[src/rtl/instr_fetch_queue_pkg.sv]
// rtl/instr_fetch_queue_pkg.sv - shared types and constants for the decoupled instruction fetch front end
package instr_fetch_queue_pkg;

  localparam logic [31:0] RESET_VECTOR = 32'h0000_0000;
  localparam logic [31:0] PC_STEP      = 32'd4;

  typedef struct packed {
    logic [31:0] pc;
    logic [31:0] instr;
  } FetchEntry;

  function automatic logic [31:0] align_pc(input logic [31:0] pc);
    return pc & ~32'd3;
  endfunction

endpackage

[src/rtl/fetch_fifo.sv]
// rtl/fetch_fifo.sv - DEPTH-entry FetchEntry queue with push/pop/flush and wrapping pointers
module fetch_fifo
  import instr_fetch_queue_pkg::*;
#(
  parameter int DEPTH = 4,
  localparam int AW = $clog2(DEPTH),
  localparam int CW = AW + 1
) (
  input  logic          clk,
  input  logic          reset,
  input  logic          i_push,
  input  FetchEntry     i_push_data,
  input  logic          i_pop,
  input  logic          i_flush,
  output logic [CW-1:0] o_count,
  output FetchEntry     o_head,
  output logic          o_valid
);

  FetchEntry     r_mem [DEPTH];
  logic [AW-1:0] r_wr_ptr;
  logic [AW-1:0] r_rd_ptr;
  logic [CW-1:0] r_count;

  // Storage is cleared on reset so the head outputs read zero straight out of reset.
  always_ff @(posedge clk or posedge reset) begin
    if (reset) begin
      for (int i = 0; i < DEPTH; i++) r_mem[i] <= '0;
      r_wr_ptr <= '0;
      r_rd_ptr <= '0;
      r_count  <= '0;
    end else if (i_flush) begin
      r_wr_ptr <= '0;
      r_rd_ptr <= '0;
      r_count  <= '0;
    end else begin
      if (i_push) begin
        r_mem[r_wr_ptr] <= i_push_data;
        r_wr_ptr        <= r_wr_ptr + 1'b1;
      end
      if (i_pop) r_rd_ptr <= r_rd_ptr + 1'b1;
      case ({i_push, i_pop})
        2'b10:   r_count <= r_count + 1'b1;
        2'b01:   r_count <= r_count - 1'b1;
        default: r_count <= r_count;
      endcase
    end
  end

  assign o_count = r_count;
  assign o_head  = r_mem[r_rd_ptr];
  assign o_valid = (r_count != '0);

endmodule

[src/rtl/instr_fetch_queue.sv]
// rtl/instr_fetch_queue.sv - credit-based pipelined instruction fetch with redirect flush and response drop
module instr_fetch_queue
  import instr_fetch_queue_pkg::*;
#(
  parameter int          DEPTH    = 4,
  parameter logic [31:0] RESET_PC = RESET_VECTOR
) (
  input  logic        clk,
  input  logic        reset,
  input  logic        redirect_valid,
  input  logic [31:0] redirect_pc,
  output logic        imem_req_valid,
  input  logic        imem_req_ready,
  output logic [31:0] imem_addr,
  input  logic        imem_rsp_valid,
  input  logic [31:0] imem_rsp_data,
  output logic        instr_valid,
  input  logic        instr_ready,
  output logic [31:0] instr,
  output logic [31:0] instr_pc
);

  localparam int CW = $clog2(DEPTH) + 1;

  logic [31:0]   r_fetch_pc;
  logic [31:0]   r_rsp_pc;
  logic [CW-1:0] r_inflight;
  logic [CW-1:0] r_drop_cnt;

  logic [CW-1:0] w_count;
  logic [CW:0]   w_credit_used;
  logic          w_req_valid;
  logic          w_req_fire;
  logic          w_rsp;
  logic          w_push;
  logic          w_pop;
  logic          w_head_valid;
  FetchEntry     w_head;
  FetchEntry     w_push_entry;

  // Every accepted request owns a queue slot, so the queue can never overflow.
  assign w_credit_used = {1'b0, r_inflight} + {1'b0, w_count};
  assign w_req_valid   = !reset && !redirect_valid && (w_credit_used < (CW+1)'(DEPTH));
  assign w_req_fire    = w_req_valid && imem_req_ready;
  assign w_rsp         = imem_rsp_valid && (r_inflight != '0);
  assign w_push        = w_rsp && !redirect_valid && (r_drop_cnt == '0);
  assign w_pop         = w_head_valid && instr_ready && !redirect_valid;
  assign w_push_entry  = '{pc: r_rsp_pc, instr: imem_rsp_data};

  always_ff @(posedge clk or posedge reset) begin
    if (reset) begin
      r_fetch_pc <= RESET_PC;
      r_rsp_pc   <= RESET_PC;
      r_inflight <= '0;
      r_drop_cnt <= '0;
    end else begin
      r_inflight <= r_inflight + CW'(w_req_fire) - CW'(w_rsp);
      if (redirect_valid) begin
        r_fetch_pc <= align_pc(redirect_pc);
        r_rsp_pc   <= align_pc(redirect_pc);
        r_drop_cnt <= r_inflight - CW'(w_rsp);
      end else begin
        if (w_req_fire) r_fetch_pc <= r_fetch_pc + PC_STEP;
        if (w_rsp) begin
          if (r_drop_cnt != '0) r_drop_cnt <= r_drop_cnt - 1'b1;
          else                  r_rsp_pc   <= r_rsp_pc + PC_STEP;
        end
      end
    end
  end

  fetch_fifo #(.DEPTH(DEPTH)) u_fifo (
    .clk         (clk),
    .reset       (reset),
    .i_push      (w_push),
    .i_push_data (w_push_entry),
    .i_pop       (w_pop),
    .i_flush     (redirect_valid),
    .o_count     (w_count),
    .o_head      (w_head),
    .o_valid     (w_head_valid)
  );

  assign imem_req_valid = w_req_valid;
  assign imem_addr      = r_fetch_pc;
  assign instr_valid    = w_head_valid;
  assign instr          = w_head.instr;
  assign instr_pc       = w_head.pc;

  a_no_orphan_rsp: assert property (@(posedge clk) disable iff (reset)
    !(imem_rsp_valid && (r_inflight == '0)));
  a_credit_bound: assert property (@(posedge clk) disable iff (reset)
    (w_credit_used <= (CW+1)'(DEPTH)));

endmodule

[config.mk]
export PLATFORM = ihp-sg13g2
export DESIGN_NAME = instr_fetch_queue
export DESIGN_NICKNAME = d
export VERILOG_FILES = /design/src/rtl/instr_fetch_queue_pkg.sv /design/src/rtl/fetch_fifo.sv /design/src/rtl/instr_fetch_queue.sv
export SDC_FILE = /design/constraint.sdc
export NUM_CORES = 1
export LEC_CHECK = 0
export ABC_CLOCK_PERIOD_IN_PS = 5000
export BUFFER_PORTS_ARGS = -buffer_cell sg13g2_buf_2
export CAP_MARGIN = 20
export CORE_AREA = 20 20 279 282
export CTS_CLUSTER_DIAMETER = 80
export DETAILED_ROUTE_END_ITERATION = 12
export DIE_AREA = 0 0 299 302
export GPL_ROUTABILITY_DRIVEN = 0
export HOLD_SLACK_MARGIN = 0.05
export PLACE_DENSITY = 0.66
export SLEW_MARGIN = 10
export SYNTH_ARGS = -nofsm -noshare
export SYNTH_HDL_FRONTEND = slang
export SYNTH_HIERARCHICAL = 1
export SYNTH_SLANG_ARGS = --single-unit
[constraint.sdc]
create_clock -name clk -period 5 [get_ports clk]
set_input_delay 0.5 -clock clk [delete_from_list [all_inputs] [get_ports clk]]
set_output_delay 0.5 -clock clk [all_outputs]
set_load 0.02 [all_outputs]
======== After elaboration in Yosys (flattened, before gate mapping) ========
Cells that the tools add are included.
word-level totals
  bits in registers ....................... 333
  bits of input ports ..................... 70
  output and inout bits ................... 98
  word-level logic and storage cells ...... 80
operators by class
  add/sub/neg operators ................... 11
  $lt $le $gt $ge ......................... 4
  equality and inequality tests ........... 3
  multiplexer cells ....................... 20
  bitwise gates (word level) .............. 3
  reductions and logical operators ........ 24
operators with widths
  kind                     number
  $bwmux W256              1
  $mux W64                 3
  $mux W32                 5
  $bmux W64 S2             1
  $demux W64 S2            1
  $add A32 B3 Y32 const B  2
  $mux W3                  4
  $reduce_bool A3 Y1       4
  $reduce_bool A2 Y1       5
  $logic_and A1 B1 Y1      9
  $mux W2                  4
  $ge A3 B3 Y1 const B     2
  $not A2 Y3               2
  $pmux W3 S2              1
  $reduce_and A2 Y1        3
  $sub A3 B1 Y3            2
  $sub A3 B1 Y3 const B    2
  $add A2 B1 Y2 const B    2
  $add A3 B3 Y4            1
  $lt A4 B3 Y1 const B     1
  $add A3 B1 Y3            1
  $add A3 B1 Y3 const B    1
  $logic_not A3 Y1         1
  $lt A3 B1 Y1 const B     1
  other kinds (5)          6

======== Logic depth before layout (Yosys ltp) ========
Gate-level depths: netlist of run 1.
  depth in word-level cells ............... 7
  depth in mapped cells ................... 11
  mapped depth without buffers ............ 7

======== Hierarchy ========
Netlist of run 1, hierarchy kept.
modules (own cells, without submodules)
  module             times used  cells an instance  area each (sq um)  sequential area each (sq um)
  fetch_fifo         1           663                21676.6            12884.1
  instr_fetch_queue  1           473                7511.3             3233.3

======== Worst setup path after synthesis of run 1 ========
Ideal clock, no wire load.
  path kind ............................... input port to flip-flop
  start ................................... input redirect_valid
  end ..................................... register u_fifo/r_mem[115] (netlist bit)
  setup time .............................. 122 ps
  arrival time ............................ 1718 ps
  data required time ...................... 4878 ps
  slack ................................... 3160 ps
  cell stages on the path ................. 10
  cells stage by stage .................... buf_1 -> buf_1 -> buf_1 -> nor2_1 -> buf_8 -> nand3b_1 -> nor2_2 -> buf_8 -> buf_16 -> mux2_1
between the ends
  longest elaborated chain between the ends .. 4
  elaborated cells on any way between the ends .. 5
  classes of those cells .................. bitwise: 1; reduce/logical: 4
RTL lines
  what                              line                     RTL
  from (decl)                       instr_fetch_queue.sv:10  input logic redirect_valid,
  $logic_not A1 Y1                  instr_fetch_queue.sv:46  assign w_push = w_rsp && !redirect_valid && (r_drop_cnt == '0);
  $logic_and A1 B1 Y1 (2 in a row)  instr_fetch_queue.sv:46
  via w_push                        instr_fetch_queue.sv:35  logic w_push;
  $reduce_and A2 Y1 (no line)       n/a
  to (signal, indexed assignment)   fetch_fifo.sv:38         r_mem[r_wr_ptr] <= i_push_data;
  to (decl)                         fetch_fifo.sv:20         FetchEntry r_mem [DEPTH];
The timed path passes the listed nets, and every way through them passes these cells.
A chain may end at the register's enable or synchronous reset.

======== Worst setup path after layout of run 1 ========
  start ................................... register u_fifo.r_rd_ptr[0]
  end ..................................... output instr[14]
between the ends
  longest elaborated chain between the ends .. 4
RTL lines
  what                                         line                     RTL
  from (decl)                                  fetch_fifo.sv:22         logic [AW-1:0] r_rd_ptr;
  from (signal assigned)                       fetch_fifo.sv:41         if (i_pop) r_rd_ptr <= r_rd_ptr + 1'b1;
  $not A2 Y3 (implied by the code)             fetch_fifo.sv:51         assign o_head = r_mem[r_rd_ptr];
  $bmux W64 S2                                 fetch_fifo.sv:51
  $mux W64 (implied by the code) (2 in a row)  fetch_fifo.sv:51
  to (decl)                                    instr_fetch_queue.sv:19  output logic [31:0] instr,
Every way passes these cells. The select of a mux whose other input is x is not followed.

==> results of run 1 <==
## kinds of logic (layout without fill, tap and decap cells)
| logic type | Yosys count | in the layout |
|---|---|---|
| muxes | 350 | 350 |
| DFF | 329 | 329 |
| and+or+nand+nor | 241 | 241 |
| buffers and inverters | 106 | 388 |
| AOI/OAI and AO/OA | 69 | 69 |
| xor gates and xnor gates | 40 | 40 |
| other | 1 | 10 |
## cell type report
cell class	instances	area (um2)	share of cell area, %
clock buffer	59	2460	7.57
clock inverter	2	18.1	0.0559
inverter	23	127	0.391
multi-input combinational	700	11200	34.4
sequential	329	16100	49.7
tie	10	72.6	0.224
timing repair buffer	304	2500	7.71
## metrics by stage
| stage | hold WS (ns) | instance area, um2 |
|---|---|---|
| after global routing | 0.321 | 32500 |
| after global placement | 0.308 | 30000 |
| after detailed placement | 0.310 | 30000 |
| final | 0.314 | 32500 |
| after floorplan | 0.296 | 29300 |
| after CTS | 0.317 | 32500 |
## path summary, 6_finish.rpt
path / cells after the start / end / slack (ns) / from
max: 5 / instr[14] / 2.30 / u_fifo/r_rd_ptr[0]
min: 1 / u_fifo/r_mem[110] / 0.31 / u_fifo/r_mem[110]
max reg2reg: 10 / u_fifo/r_mem[19] / 2.40 / r_inflight[2]
min reg2reg: 1 / u_fifo/r_mem[110] / 0.31 / u_fifo/r_mem[110]
max in group asynchronous: 8 / u_fifo/r_mem[38] / 3.24 / reset
min in group asynchronous: 2 / u_fifo/o_count[2] / 0.48 / reset
## registers in the layout, summed over array words and instances (netlist names)
| name | count |
|---|---|
| u_fifo/r_rd_ptr | 2 |
| imem_addr | 30 |
| u_fifo/r_mem | 256 |
| u_fifo/r_wr_ptr | 2 |
| r_drop_cnt | 3 |
| u_fifo/o_count | 3 |
| r_rsp_pc | 30 |
| r_inflight | 3 |
## placed cells by master, fill, tap and decap left out, types with 33 or more instances in the layout
cell / count
o21ai_1: 41
nor2_1: 33
buf_2: 163
mux2_1: 282
buf_1: 141
dfrbpq_1: 329
buf_16: 49
nand3_1: 33
nand2_1: 50
mux4_1: 64
nand4_1: 37
## power by group
group | internal, mW | switching [mW] | total [mW]
sequential | 4.12 | 0.197 | 4.32
clock | 1.56 | 0.794 | 2.36
combinational | 0.690 | 0.590 | 1.28
## critical path, cell delays in order (launching register included)
cell and delay (ns):
dfrbpq_1 0.32, buf_1 0.35, buf_1 0.40, buf_1 0.39, mux4_1 0.32, buf_2 0.11
## layer usage
layer   up-vias  share of wire, %
Metal5        -                 0
Metal4        0               1.0
Metal3       89                50
Metal2     4640                49
Metal1     5039                 -
==> metrics.md, run 1 <==
| Metric | Value |
|---|---|
| Clock-pin slew on the worst setup and hold paths | 0.03 ns |
| Status | complete, no violations |
| Bufs on Longest Clock Path | 3 |
| Cell accounting for the most synthesized area | dfrbpq_1 |
| Hpwl dp | 39.4 mm |
| Cell with the most instances after synthesis | dfrbpq_1 |
| WP data required | 4.50 ns |
| Post-DR vias/cell | 6.85 |
| Post-cts sizing count | 0 |
| Peak VDD IR | 3.34 mV |
| Area share of the largest cell type after synthesis | 55.2% |
| Critical path fanouts, max | 8 |
| GR Util Metal4 | 0.00481% |
| DRT Metal2 WL | around 25 mm |
| Least-Margin Pin Slew | 0.490 ns |
| Placement row count | approximately 70 |
| Mean Syn Cell Area | 25.7 um2 |
| Initial antenna violation count | 0 |
| First-pass GRT wire length | 78.9 mm |
| Starting density of the core | between 40% and 50% |
| Vias in the first global route | 10900 |
| Util after Layout | 48.8% |
| Power Total | 7.96 mW |
| #FFs+latches synth | approximately 330 |
| Post-synthesis compound-gate area fraction | 2.30% |
| Largest net degree at the start of global routing | 9 |
| CP endpoint kind | output pin |
| Largest cells by area after synthesis | dfrbpq_1 (55%), mux2_1 (18%), mux4_1 (8.4%) |
| 1st-iter DRT viols | 411 |
| Highest Clock Rate | roughly 370 MHz |
| Metal2 global-route usage | 16.7% |
| Simple-gate share of the synthesized area | 7.80% |
| Max-cap violations | 0 |
| Static leakage | 2360 nW |
| Pre-CTS setup slack | 2.08 ns |
| GR Layer Usage Metal3 | a little over an eighth |
| Critical path class | flop to output pin |
| # diodes | 0 |
| Io pins | 168 |
| GRT Max-Usage Layer | Metal2 |
| Routed wl Metal4 | 528 um |
| Max-fanout violation count | 0 |
| Worst Clk Skew | 0.0130 ns |
| Post-placement cell count | 1366 |
| Clk Latency, worst-skew pair | approximately 0.33 ns |
| Routed length on Metal3 | 25.9 mm |
| Synth Instances | approximately 1100 |
| Fraction of layout cells with a size suffix above 1 | between 15 and 20% |
| Critical Path Start Type | flop |
| Post-route non-filler standard cell count | 1427 |
| Die area | 90300 um2 |
| Total gr overflow | 0 |
| CTS tree | done |
| Post-Syn Area | slightly below 30000 um2 |
| HP Class | flop to flop |
| XOR/XNOR share of the synthesized area | 1.99% |
| Minimum clock period | around 2.7 ns |
| Setup TNS | 0 ns |
| Die Y | 302 um |
| Setup violators final | 0 |
| CTS Hold Bufs | 0 |
| Ys flop type | dfrbpq_1 |
| Fin crit share | between 50% and 60% |
| Core Region | 66500 um2 |
| Unrepaired setup endpoints after global routing | false |
| # fillers | 3548 |
| Wire per inst | 36.3 um |
| Drt pass-1 iters | 4 |
| Tap cells | 0 |
| Sequential-to-total area share from yosys stat | a little under three fifths |
| Nets | roughly 1500 |
| Post-Route WL | between 50 and 60 mm |
| P&R area growth vs syn | 11.2% |
| Largest family of logic cells by synthesized area | multiplexers |
| Post-route ant nets | 0 |
| Final hold vios | 0 |
| DRC | 0 |
| List of most frequent post-synthesis cells | dfrbpq_1 (329), mux2_1 (282), mux4_1 (64), nand2_1 (50), o21ai_1 (41) |
| H-tree levels | 3 |
| Number of warnings issued by yosys | 4 |
| Total GRT Usage | 7.45% |
| Unique masters post-synth | 38 |
| Slew margin rel. | 80.5% |
| Chip width | 299 um |
| Clock sinks | 329 |
| Power Density | ~250 nW/um2 |
| Final worst setup slack | 2.30 ns |
| Cts bufs inserted | 52 |
| Worst path arrival time | about 2.2 ns |
| DR vias | 9768 |
| Max Slew Vio Count | 0 |
| Port buffer count | 163 |
| Root buf cell | buf_8 |
| Setup Fix Bufs, Post-CTS | 0 |
| Post-synthesis mux area share | around a quarter |
Power figures use the tool's default switching activity.
==> run 2: changes to the inputs <==
- ABC_CLOCK_PERIOD_IN_PS: 5000 -> 2500
- PLACE_DENSITY: 0.66 -> 0.63
- clock period: 5 -> 2.5 ns (I/O delays scaled with it)
==> run 2 against run 1 <==
Clock-buffer cell count is 1 lower; largest power group unchanged; critical path depth decreased by 1; register-to-register slack got worse by 1.8 ns; utilization up 0.26 points; clock power increased by 98%; die area is the same; global-route usage barely moved; routed wire length shrank 0.37%; hold slack lost 0.20 ns; largest cell class unchanged; combinational power grew 99%.
==> metrics.md, run 2 (synthesized netlist as in run 1, its figures left out) <==
| Metric | Value |
|---|---|
| Hold endpoint | r_rsp_pc[17] |
| Commonest cells after routing, fill and taps aside | dfrbpq_1 (329), mux2_1 (282), buf_2 (181), buf_1 (135), mux4_1 (64) |
| Nets | 1505 (+1.0%) |
| DR vias | 9707 (-0.62%) |
| Root buf cell | buf_8 |
| Pre-CTS setup slack | 0.540 ns (-1.54 ns) |
| Die area | 90300 um2 (unchanged) |
| Unrepaired setup endpoints after global routing | false |
| Worst Clk Skew | 0.00836 ns (-0.00468 ns) |
| HP Class | input pin to flop |
| CTS tree | done |
| First-pass GRT wire length | 78.7 mm (-0.25%) |
| Vias in the first global route | 10800 (-1.6%) |
| Hold Crit Start | redirect_pc[17] |
| Cells on Worst Hold Path | 3 (+2) |
| 1st-iter DRT viols | 364 (-11%) |
| Hpwl dp | 39.4 mm (+0.21%) |
| Starting density of the core | 43.9% (unchanged) |
| Post-placement cell count | 1381 (+1.1%) |
| Setup TNS | 0 ns (unchanged) |
| DRC | 0 (unchanged) |
| Critical Path Start Type | flop |
| Setup Fix Bufs, Post-CTS | 0 (unchanged) |
| H-tree levels | 3 (unchanged) |
| R2r setup slk | 0.62 ns (-1.78 ns) |
| Worst path arrival time | 1.64 ns (-0.56 ns) |
| Critical path fanouts, max | 8 (unchanged) |
| Highest Clock Rate | 530 MHz |
| Drt pass-1 iters | 4 (unchanged) |
| Worst reg2reg path depth | 8 (-2) |
| Post-route ant nets | 0 (unchanged) |
| Tap cells | 0 (unchanged) |
| Largest net degree at the start of global routing | 9 (unchanged) |
| Fin crit share | 75.4% |
| Power Density | 486 nW/um2 (+98%) |
| Largest reg by FF count | u_fifo/r_mem |
| P&R area growth vs syn | 11.8% |
| Post-route non-filler standard cell count | 1443 (+1.1%) |
| CTS Hold Bufs | 0 (unchanged) |
| Final hold vios | 0 (unchanged) |
| WP data required | 2.25 ns (-2.25 ns) |
| Hold slack | 0.112 ns (-0.202 ns) |
| Slew margin rel. | 83.1% (+2.6 points) |
| Chip width | 299 um (unchanged) |
| Bufs on Longest Clock Path | 3 (unchanged) |
| Post-Route WL | 51.7 mm (-0.37%) |
| Least-Margin Pin Slew | 0.425 ns (-0.0655 ns) |
| Post-cts sizing count | 0 (unchanged) |
| Clock-pin slew on the worst setup and hold paths | 0.03 ns (about the same) |
| Placement row count | 68 (unchanged) |
| Setup violators final | 0 (unchanged) |
| Critical path class | flop to output pin |
| Core Region | 66500 um2 (unchanged) |
| Post-DR vias/cell | 6.73 (-1.7%) |
| Wire per inst | 35.8 um (-1.5%) |
| Power Total | 15.8 mW (+99%) |
| Total gr overflow | 0 (unchanged) |
| Minimum clock period | approximately 1.9 ns |
| Die Y | 302 um (unchanged) |
| Max reg flops | 256 (unchanged) |
| RR Endpoint | u_fifo/r_mem[56] |
| Static leakage | 2360 nW (about the same) |
| Port buffer count | 163 (unchanged) |
| Io pins | 168 (unchanged) |
| Max-fanout violation count | 0 (unchanged) |
| RR Startpoint | r_inflight[2] |
| Max-cap violations | 0 (unchanged) |
| CP endpoint kind | output pin |
| Cts bufs inserted | 52 (unchanged) |
| Initial antenna violation count | 0 (unchanged) |
| Clock sinks | 329 (unchanged) |
| Clk Latency, worst-skew pair | 0.32 ns (about the same) |
| Status | complete, no violations |
| # diodes | 0 (unchanged) |
| Max Slew Vio Count | 0 (unchanged) |
| Fraction of layout cells with a size suffix above 1 | 18.0% (+1.3 points) |
| Most common cell after layout, fill and taps aside | dfrbpq_1 |
| Final worst setup slack | 0.615 ns (-1.69 ns) |
| Peak VDD IR | 8.74 mV (+160%) |
| Total GRT Usage | 7.43% (-0.013 points) |
## run 2: layout make-up
| cell class | count | area [um2] |
|---|---|---|
| fill | 3509 | 33900 |
| sequential | 329 | 16100 |
| multi-input combinational | 700 | 11200 |
| timing repair buffer | 319 | 2680 |
| clock buffer | 58 | 2430 |
| inverter | 23 | 131 |
| tie | 10 | 72.6 |
| clock inverter | 4 | 30.8 |
## run 2: report_power, final
group          switching (mW)  internal [mW]
sequential              0.386           8.24
clock                    1.57           3.10
combinational            1.16           1.38
## run 2: how the worst max path moves through the flow
| stage | from | end | cells past startpoint |
|---|---|---|---|
| 6_report | u_fifo/r_rd_ptr[0] | instr_pc[16] | 4 |
| 5_1_grt | r_inflight[2] | u_fifo/r_mem[51] | 8 |
| 4_1_cts | u_fifo/r_rd_ptr[0] | instr_pc[16] | 4 |
| 3_5_place_dp | imem_rsp_valid | u_fifo/r_mem[56] | 9 |
| 3_3_place_gp | imem_rsp_valid | u_fifo/r_mem[97] | 10 |
| 2_1_floorplan | reset | imem_addr[10] | 1 |
## run 2: through the flow
step                      instance area [um2]  util (%)
after floorplan                         29300         -
after global placement                  30200      45.4
after detailed placement                30200      45.4
after CTS                               32600      49.1
after global routing                    32600      49.1
final                                   32600      49.1
## run 2: routing by layer
layer   up-vias  global-route usage, %  wire length, um
Metal3       89                   13.2            25700
Metal5        -                      0                2
Metal2     4532                   16.9            25400
Metal1     5084                      -                -
Metal4        2                      0              575
## run 2: critical path: stages (launching register included)
cell and delay, ns:
dfrbpq_1 0.32, buf_1 0.28, buf_1 0.28, mux4_1 0.32, buf_2 0.11
